[src/rtl/mvu_pkg.sv]
// Shared types and sizes for the MVU job sequencer.
package mvu_pkg;

  localparam int NMVU    = 6;
  localparam int BCNTDWN = 16;
  localparam int BMVUIDX = $clog2(NMVU);
  localparam int BJOBTAG = 8;

  typedef struct packed {
    logic [BMVUIDX-1:0] mvu;
    logic [BCNTDWN-1:0] countdown;
    logic [BJOBTAG-1:0] tag;
  } mvu_job_t;

  typedef enum logic [1:0] {
    S_IDLE,
    S_LAUNCH,
    S_WAIT,
    S_CMPL
  } mvu_seq_state_t;

endpackage

[src/rtl/mvu_job_fifo.sv]
// Synchronous job descriptor queue.
// ready_o is registered and always equals !full, so a push can never land on a
// full queue, even when the same cycle also pops.
module mvu_job_fifo
  import mvu_pkg::*;
#(
  parameter int DEPTH = 4
) (
  input  logic                   clk_i,
  input  logic                   rst_i,
  input  logic                   push_i,
  input  mvu_job_t               din_i,
  output logic                   ready_o,
  input  logic                   pop_i,
  output mvu_job_t               dout_o,
  output logic                   empty_o,
  output logic [$clog2(DEPTH):0] level_o
);

  localparam int AW = $clog2(DEPTH);
  localparam int LW = AW + 1;

  mvu_job_t        mem_q [DEPTH];
  logic [AW-1:0]   wptr_q, rptr_q;
  logic [LW-1:0]   level_q, level_d;
  logic            ready_q, do_push, do_pop;

  assign do_push = push_i && ready_q;
  assign do_pop  = pop_i && (level_q != '0);
  assign level_d = level_q + LW'(do_push) - LW'(do_pop);

  // Pointers wrap naturally since DEPTH is a power of two; ready tracks next level.
  always_ff @(posedge clk_i) begin
    if (rst_i) begin
      wptr_q  <= '0;
      rptr_q  <= '0;
      level_q <= '0;
      ready_q <= 1'b0;
    end else begin
      if (do_push) wptr_q <= wptr_q + 1'b1;
      if (do_pop)  rptr_q <= rptr_q + 1'b1;
      level_q <= level_d;
      ready_q <= (level_d != LW'(DEPTH));
    end
  end

  // Storage array, no reset needed: only read behind valid occupancy.
  always_ff @(posedge clk_i) begin
    if (do_push) mem_q[wptr_q] <= din_i;
  end

  assign dout_o  = mem_q[rptr_q];
  assign empty_o = (level_q == '0);
  assign level_o = level_q;
  assign ready_o = ready_q;

endmodule

[src/rtl/mvu_job_sequencer.sv]
// MVU job sequencer: queues job descriptors, launches one job at a time on the
// target MVU, waits for its done, and reports completion with tag/err/irq.
// Optional watchdog: define MVU_SEQ_TIMEOUT_EN to end a hung job after
// job_countdown + TMARGIN cycles with cmpl_err=1.
module mvu_job_sequencer
  import mvu_pkg::*;
#(
  parameter int FIFO_DEPTH = 4,
  parameter int TMARGIN    = 16
) (
  input  logic                        clk,
  input  logic                        rst,
  input  logic                        job_valid,
  output logic                        job_ready,
  input  logic [BMVUIDX-1:0]          job_mvu,
  input  logic [BCNTDWN-1:0]          job_countdown,
  input  logic [BJOBTAG-1:0]          job_tag,
  output logic [NMVU-1:0]             start,
  input  logic [NMVU-1:0]             done,
  output logic [NMVU-1:0]             irq,
  output logic                        cmpl_valid,
  output logic [BJOBTAG-1:0]          cmpl_tag,
  output logic                        cmpl_err,
  output logic                        busy,
  output logic [$clog2(FIFO_DEPTH):0] fifo_level
);

  localparam logic [BMVUIDX:0] NMVU_W = (BMVUIDX+1)'(NMVU);

  mvu_seq_state_t state_q, state_d;
  mvu_job_t       job_q, job_d, head, push_job;
  logic           err_q, err_d;
  logic           pop, empty, live, done_hit, bad_mvu, timeout;
  logic [NMVU-1:0] sel;

  assign push_job = '{mvu: job_mvu, countdown: job_countdown, tag: job_tag};

  mvu_job_fifo #(.DEPTH(FIFO_DEPTH)) u_fifo (
    .clk_i   (clk),
    .rst_i   (rst),
    .push_i  (job_valid),
    .din_i   (push_job),
    .ready_o (job_ready),
    .pop_i   (pop),
    .dout_o  (head),
    .empty_o (empty),
    .level_o (fifo_level)
  );

  // One-hot decode of the current job's MVU; out-of-range indices decode to zero.
  always_comb begin
    sel = '0;
    for (int i = 0; i < NMVU; i++) sel[i] = (job_q.mvu == BMVUIDX'(i));
  end

  assign bad_mvu  = ({1'b0, job_q.mvu} >= NMVU_W);
  assign done_hit = |(done & sel);

`ifdef MVU_SEQ_TIMEOUT_EN
  localparam int WDW = BCNTDWN + 1;
  logic [WDW-1:0] wd_q, wd_d, wd_lim;

  // wd_q holds cycles since the start pulse; the timeout decision is taken one
  // cycle early so cmpl_valid lands exactly countdown+TMARGIN after start.
  assign wd_lim  = {1'b0, job_q.countdown} + WDW'(TMARGIN);
  assign wd_d    = (state_q == S_LAUNCH) ? WDW'(1) : wd_q + WDW'(1);
  assign timeout = (wd_d >= wd_lim);

  // Watchdog counter register.
  always_ff @(posedge clk) begin
    if (rst) wd_q <= '0;
    else     wd_q <= wd_d;
  end
`else
  logic unused_cd;
  assign unused_cd = ^job_q.countdown;
  assign timeout   = 1'b0;
`endif

  // State, job and error registers.
  always_ff @(posedge clk) begin
    if (rst) begin
      state_q <= S_IDLE;
      job_q   <= '0;
      err_q   <= 1'b0;
    end else begin
      state_q <= state_d;
      job_q   <= job_d;
      err_q   <= err_d;
    end
  end

  // Next-state logic; done is only looked at in WAIT, and done wins over timeout.
  always_comb begin
    state_d = state_q;
    job_d   = job_q;
    err_d   = err_q;
    pop     = 1'b0;
    case (state_q)
      S_IDLE: begin
        if (!empty) begin
          pop     = 1'b1;
          job_d   = head;
          err_d   = 1'b0;
          state_d = S_LAUNCH;
        end
      end
      S_LAUNCH: begin
        if (bad_mvu) begin
          err_d   = 1'b1;
          state_d = S_CMPL;
        end else begin
          state_d = S_WAIT;
        end
      end
      S_WAIT: begin
        if (done_hit) begin
          err_d   = 1'b0;
          state_d = S_CMPL;
        end else if (timeout) begin
          err_d   = 1'b1;
          state_d = S_CMPL;
        end
      end
      S_CMPL:  state_d = S_IDLE;
      default: state_d = S_IDLE;
    endcase
  end

  // Outputs decode from state; held quiet while reset is asserted so an
  // abandoned job never reports.
  assign live       = !rst;
  assign start      = (live && state_q == S_LAUNCH) ? sel : '0;
  assign irq        = (live && state_q == S_CMPL) ? sel : '0;
  assign cmpl_valid = live && (state_q == S_CMPL);
  assign cmpl_tag   = cmpl_valid ? job_q.tag : '0;
  assign cmpl_err   = cmpl_valid && err_q;
  assign busy       = live && ((state_q != S_IDLE) || !empty);

endmodule

[config.mk]
export PLATFORM = ihp-sg13g2
export DESIGN_NAME = mvu_job_sequencer
export DESIGN_NICKNAME = d
export VERILOG_FILES = /design/src/rtl/mvu_pkg.sv /design/src/rtl/mvu_job_fifo.sv /design/src/rtl/mvu_job_sequencer.sv
export SDC_FILE = /design/constraint.sdc
export NUM_CORES = 1
export LEC_CHECK = 0
export ABC_AREA = 1
export BUFFER_PORTS_ARGS = -buffer_cell sg13g2_buf_2
export CORE_MARGIN = 20
export CORE_UTILIZATION = 35
export CTS_CLUSTER_SIZE = 8
export DETAILED_ROUTE_END_ITERATION = 7
export GPL_TIMING_DRIVEN = 0
export PLACE_DENSITY = 0.51
export SLEW_MARGIN = 20
export SYNTH_ARGS = -nofsm -noshare
export SYNTH_HDL_FRONTEND = slang
export SYNTH_SLANG_ARGS = --single-unit
[constraint.sdc]
create_clock -name clk -period 1.5 [get_ports clk]
set_input_delay 0.075 -clock clk [delete_from_list [all_inputs] [get_ports clk]]
set_output_delay 0.075 -clock clk [all_outputs]
set_load 0.005 [all_outputs]
# Word-level counts from Yosys, hierarchy flattened

Memory sizes are Yosys's and may differ from the RTL's. A register that Yosys moved wholly into a read port is not among the register bits.
Index checks and enable logic that the tools add are counted.

Register bits: 11
RAM bits: 108
Input bits: 36
Output and inout bits: 27
Logic and storage cells: 60
Memories kept: 1

Memory list:

| name         | words | bits a word | rd ports | clocked after memory_dff | write ports | line               | source |
|---|---|---|---|---|---|---|---|
| u_fifo.mem_q | 4     | 27          | 1        | 1                        | 1           | mvu_job_fifo.sv:23 | `mvu_job_t mem_q [DEPTH];` |

$add $sub $neg: 4
$lt $le $gt $ge: 1
Equal/unequal tests: 12
Muxes and demuxes: 15
Bitwise gates (word level): 2
Reduce and logical (&&, ||, !) cells: 19

Operators with widths:

| operator                                                               | count |
|---|---|
| 6-bit 2-to-1 mux                                                       | 2 |
| 1-bit 2-to-1 mux                                                       | 8 |
| 8-bit 2-to-1 mux                                                       | 1 |
| 2-bit one-hot mux with 4 select lines                                  | 1 |
| 6-bit bitwise AND                                                      | 1 |
| 3-bit by 2-bit equality test with 1-bit output (second input constant) | 2 |
| 3-bit equality test (second input constant)                            | 2 |
| 1-bit logical AND                                                      | 6 |
| 3-bit logical NOT                                                      | 2 |
| 2-bit inequality test (second input constant)                          | 3 |
| 3-bit nonzero test                                                     | 2 |
| 6-bit OR reduction                                                     | 1 |
| 2-bit by 1-bit adder with 2-bit output (second input constant)         | 2 |
| 2-bit equality test (second input constant)                            | 2 |
| 2-bit 2-to-1 mux                                                       | 2 |
| 2-bit AND reduction                                                    | 2 |
| 4-bit AND reduction                                                    | 1 |
| 3-bit by 1-bit adder with 3-bit output                                 | 1 |
| 3-bit by 1-bit equality test with 1-bit output (second input constant) | 1 |
| 3-bit >= comparator (second input constant)                            | 1 |
| 3-bit inequality test (second input constant)                          | 1 |
| 1-bit one-hot mux with 3 select lines                                  | 1 |
| 3-bit by 1-bit subtractor with 3-bit output                            | 1 |
| 2-bit by 1-bit equality test with 1-bit output (second input constant) | 1 |
| 5 further kinds                                                        | 6 |

# Logic depth before layout (Yosys ltp)

Depth after elaboration: 6
Gate-level depth with buffers: 9
Depth with buffers taken out: 9

# Hierarchy

Synthesis repeated with hierarchy kept, for this count alone.

Cell total of the unflattened synthesis: 716
Area, all modules: 11,284.5 um2

Modules (own cells, without submodules):

| module            | instances | cells an instance | area an instance (um2) | sequential area each (um2) |
|---|---|---|---|---|
| mvu_job_fifo      | 1         | 588               | 9,653.4                | 5,780.7 |
| mvu_job_sequencer | 1         | 128               | 1,631.1                | 685.8 |

# Worst setup path after synthesis

No wires, ideal clock.

Path type: flip-flop to flip-flop
Start point: register u_fifo.level_q[1], in the netlist u_fifo.level_o[1]
End point: register u_fifo.ready_q, in the netlist u_fifo.ready_o
Setup time: 126 ps
Arrival: 832 ps
Required time: 1,374 ps
Path slack: 542 ps
Cell stages (with the launch flop): 8
Path buffers: 0
Period minus slack after synthesis: 958 ps
Path through: dfrbpq_1 > inv_1 > nand2_1 > nand3_1 > xnor2_1 > xor2_1 > nor2b_1 > a21oi_2

Cells in the longest elaborated chain, start to end: 6
Elaborated cells between the ends (all ways): 8
Classes of those cells: add/sub: 2; eq/ne: 1; mux: 2; reduce/logical: 3

Ends and longest elaborated chain:

| item                                          | line                     | source |
|---|---|---|
| from (decl)                                   | mvu_job_fifo.sv:25       | `logic [LW-1:0] level_q, level_d;` |
| from (signal assigned)                        | mvu_job_fifo.sv:42       | `level_q <= level_d;` |
| 3-bit logical NOT                             | mvu_job_fifo.sv:53       | `assign empty_o = (level_q == '0);` |
| 1-bit 2-to-1 mux                              | mvu_job_sequencer.sv:101 | `if (!empty) begin` |
| 1-bit 2-to-1 mux                              | mvu_job_sequencer.sv:99  | `case (state_q)` |
| 1-bit logical AND                             | mvu_job_fifo.sv:29       | `assign do_pop = pop_i && (level_q != '0);` |
| 3-bit by 1-bit subtractor with 3-bit output * | mvu_job_fifo.sv:30       | `assign level_d = level_q + LW'(do_push) - LW'(do_pop);` |
| 3-bit inequality test *                       | mvu_job_fifo.sv:43       | `ready_q <= (level_d != LW'(DEPTH));` |
| to (signal assigned)                          | mvu_job_fifo.sv:43       |  |
| to (decl)                                     | mvu_job_fifo.sv:26       | `logic ready_q, do_push, do_pop;` |

Every way passes the cells marked *; elsewhere a longest branch is shown, timed or not.
A chain may end at the register's enable or synchronous reset.

# Final worst setup path

Start point: register state_q[1]
End point: output port irq[3]

Cells in the longest elaborated chain, start to end: 3

Ends and longest elaborated chain:

| item                   | line                     | source |
|---|---|---|
| from (decl)            | mvu_job_sequencer.sv:30  | `mvu_seq_state_t state_q, state_d;` |
| from (signal assigned) | mvu_job_sequencer.sv:87  | `state_q <= state_d;` |
| 2-bit equality test    | mvu_job_sequencer.sv:134 | `assign irq = (live && state_q == S_CMPL) ? sel : '0;` |
| 1-bit logical AND      | mvu_job_sequencer.sv:134 |  |
| 6-bit 2-to-1 mux       | mvu_job_sequencer.sv:134 |  |
| to (decl)              | mvu_job_sequencer.sv:20  | `output logic [NMVU-1:0] irq,` |

Every way passes these cells.

==> impl_results.md <==
* Share of power burned in registers at 0.526
* Die Ht at 169.4 um
* GRT Util Overall at 0.06238
* Final Setup Violations at 0
* Synth unique cells at 23
* Critical Path RT at 1.42 ns
* Pint at 4.951 mW
* CTS Root Cell: buf_4
* Switching share of power at 0.2691
* WHS Path Cells at 5
* Worst R2R Path Depth at 6
* TAP cells at 0
* Sequential area share after synthesis at 0.5521
* Routed Antenna Nets at 0
* Fin util at 0.4687
* Worst path slowest cell: dfrbpq_1
* Hold wc startpoint: job_valid
* Die X at 169.4 um
* Effective utilization at floorplan at 0.3636
* Area Growth Syn to Fin at 28.90%
* Sink Count at 66
* Fin Clk Skew at 0.009141 ns
* Worst-path clk slew at 0.03 ns
* Top-count cell post-synth: dfrbpq_1
* Cell count after synthesis at 372
* Clock Tree Buf Depth at 2
* CTS buffer count at 17
* Vias in the first global route at 2979
* Area of the die at 28680 um^2
* Yosys reg bits at 66
* WL/cell at 23.23 um
* Initial antenna violation count at 0
* RSZ-0062 raised after global routing: false
* Critical R2R Launch: u_fifo.rptr_q[0]$_SDFFE_PP0P_
* Top FF cell, synth: dfrbpq_1
* Placed Cells at 501
* Global-route wire length before repair at 19270 um
* CP Max Fanout at 8
* TNS Setup at 0 ns
* Diode count at 0
* Max_slew headroom at 0.9057
* IO buf count at 46
* Clock insertion delay at the later pin of the skew report at 0.34 ns
* Critical Path Start Type: flip-flop
* Setup CP Type: reg -> out
* Status: complete, but fails checks
* CTS tree: done
* PD cells at 897.2 nW/um^2
* Worst Path Arrival at 1.25 ns
* Cell Area, Synth at 5857 um^2
* Peak supply drop at 18.95 mV
* Worst-path cell chain: inv_1 > nor3_2 > inv_2 > buf_1 > buf_1 > nor2_1 > buf_2
* Pin count of the biggest net entering global routing at 17
* Clock network power share at 0.203
* Max H-tree Level at 4
* Hold crit path type: in -> reg
* Core area at 16110 um^2
* Setup WS pre-CTS at 0.2255 ns
* Max-Cap Viols at 0
* Worst r2r dst: job_q[5]$_SDFFE_PP0P_
* Top-Level Pins at 63
* WL final at 12640 um
* Placer Congestion at 0.5177
* Avg Inst Size Synth at 15.74 um^2
* Worst Hold Endpoint: u_fifo.mem_q[2][25]$_DFFE_PP_
* YS warnings at 1
* Crit end category: output port
* Rows at 33
* Gr ovfl total at 0
* Min Tclk post-route at 1.322 ns
* Top cells by count, synth: 66 x dfrbpq_1, 48 x o21ai_1, 45 x nand2_1
* Nets at 568
* DR iter-0 viols at 97
* Post-synth top area share at 0.5521
* Fraction of layout cells with a size suffix above 1 at 0.1434
* Flop-to-flop setup slack at 0.23 ns
* Slowest stage delay, CP at 0.23 ns
* Hpwl dp at 9990 um
* Crit share post-route at 0.8814
* Fmax at 756.3 MHz
* Vias/cell at 5.250
* Area leader, netlist: dfrbpq_1
* Hold slack final at 0.09450 ns
* Slew of the pin with the lowest slew margin at 0.2364 ns
* Count of non-filler cells in the finished layout at 544
* Final Max Tran Viols at 0
* Setup WS post-layout at 0.1778 ns
* Pleak at 563.2 nW
* Failing checks: max-fanout violations
* Most numerous cell on the critical path: buf_1
* Drt first pass iters at 4
* DR vias at 2856
* Sw Pwr at 1.823 mW
* Max-fanout violation count at 1
* Final hold violations at 0
* Combinational share of power at 0.271
* Drt drc at 0
* Largest cells by area after synthesis: dfrbpq_1 55%, o21ai_1 7.4%, a21oi_1 6.0%, nand2_1 5.6%, nor2_1 4.5%
kinds of logic after synthesis:
group                  share of synthesized area
AO/OA/AOI/OAI                             0.1576
XOR/XNOR                                0.009914
buffers and inverters                    0.06506
flip-flops                                0.5521
multiplexers                             0.03408
other                                   0.001239
AND/OR/NAND/NOR                           0.1800
stage by stage:
| stage | total power [mW] | area (um^2) |
|---|---|---|
| floorplan | 4.830 | 6329 |
| global placement | 5.300 | 6746 |
| detailed placement | 5.423 | 6877 |
| CTS | 6.836 | 7541 |
| global route | 7.172 | 7550 |
| finish | 6.774 | 7550 |
how the worst max path moves through the flow:
stage | from | to | slack (ns) | cells past startpoint
6_report | state_q[1]$_SDFFE_PP0P_ | irq[3] | 0.18 | 7
5_1_grt | state_q[1]$_SDFFE_PP0P_ | cmpl_tag[5] | 0.02 | 7
4_1_cts | state_q[1]$_SDFFE_PP0P_ | irq[3] | 0.04 | 7
3_5_place_dp | u_fifo.rptr_q[0]$_SDFFE_PP0P_ | job_q[5]$_SDFFE_PP0P_ | 0.23 | 6
3_3_place_gp | u_fifo.rptr_q[0]$_SDFFE_PP0P_ | job_q[3]$_SDFFE_PP0P_ | 0.38 | 5
2_1_floorplan | u_fifo.level_o[1]$_SDFF_PP0_ | u_fifo.ready_o$_SDFF_PP0_ | 0.54 | 7
what timing repair did:
item | CTS | global route
endpoints found under the setup margin | 0 | 8
endpoints found under the hold margin | 46 | 0
resized for setup | 0 | 2
setup buffers | 0 | 0
hold buffers | 12 | 0
final cells by class:
cell class	count	area (um^2)
multi-input combinational	244	2243
clock buffer	17	391.9
clock inverter	14	76.20
tie	66	479.0
timing repair buffer	76	743.9
inverter	41	225.0
fill	1007	8557
buffer	20	157.9
sequential	66	3233
per-layer routing:
layer | wire (um) | global-route usage
Metal3 | 5481 | 0.09588
Metal2 | 6729 | 0.1616
Metal4 | 425 | 0
Metal5 | 0 | 0
layout by cell type (no fill, tap or decap), drive strengths merged:
| cell | n |
|---|---|
| nand3 | 11 |
| mux2 | 11 |
| dfrbpq | 66 |
| nor3 | 8 |
| nor2 | 37 |
| buf | 101 |
| tiehi | 66 |
| nor2b | 14 |
| nand2 | 47 |
| and2 | 1 |
| a22oi | 11 |
| nand2b | 11 |
| a21oi | 40 |
| inv | 55 |
| o21ai | 48 |
| dlygate4sd3 | 12 |
| xor2 | 2 |
| nand4 | 1 |
| xnor2 | 2 |
worst max-delay path, delay by kind of cell, from the launching register on:
family	cells	cell delay, ns
AND/OR/NAND/NOR	2	0.20
flip-flops	1	0.23
buffers and inverters	5	0.49
power groups by stage:
stage / Combinational, mW / Clock (mW) / Sequential, mW
floorplan: 1.30 / 0 / 3.53
global placement: 1.72 / 0 / 3.58
detailed placement: 1.83 / 0 / 3.59
CTS: 1.86 / 1.41 / 3.57
global route: 2.08 / 1.48 / 3.61
finish: 1.83 / 1.38 / 3.56
flip-flops by register name (all words and copies together) (netlist names):
name,cells
u_fifo.mem_q,44
u_fifo.rptr_q,2
u_fifo.wptr_q,2
u_fifo.level_o,3
u_fifo.ready_o,1
err_q,1
job_q,11
state_q,2
(Power assumes the default switching activity.)
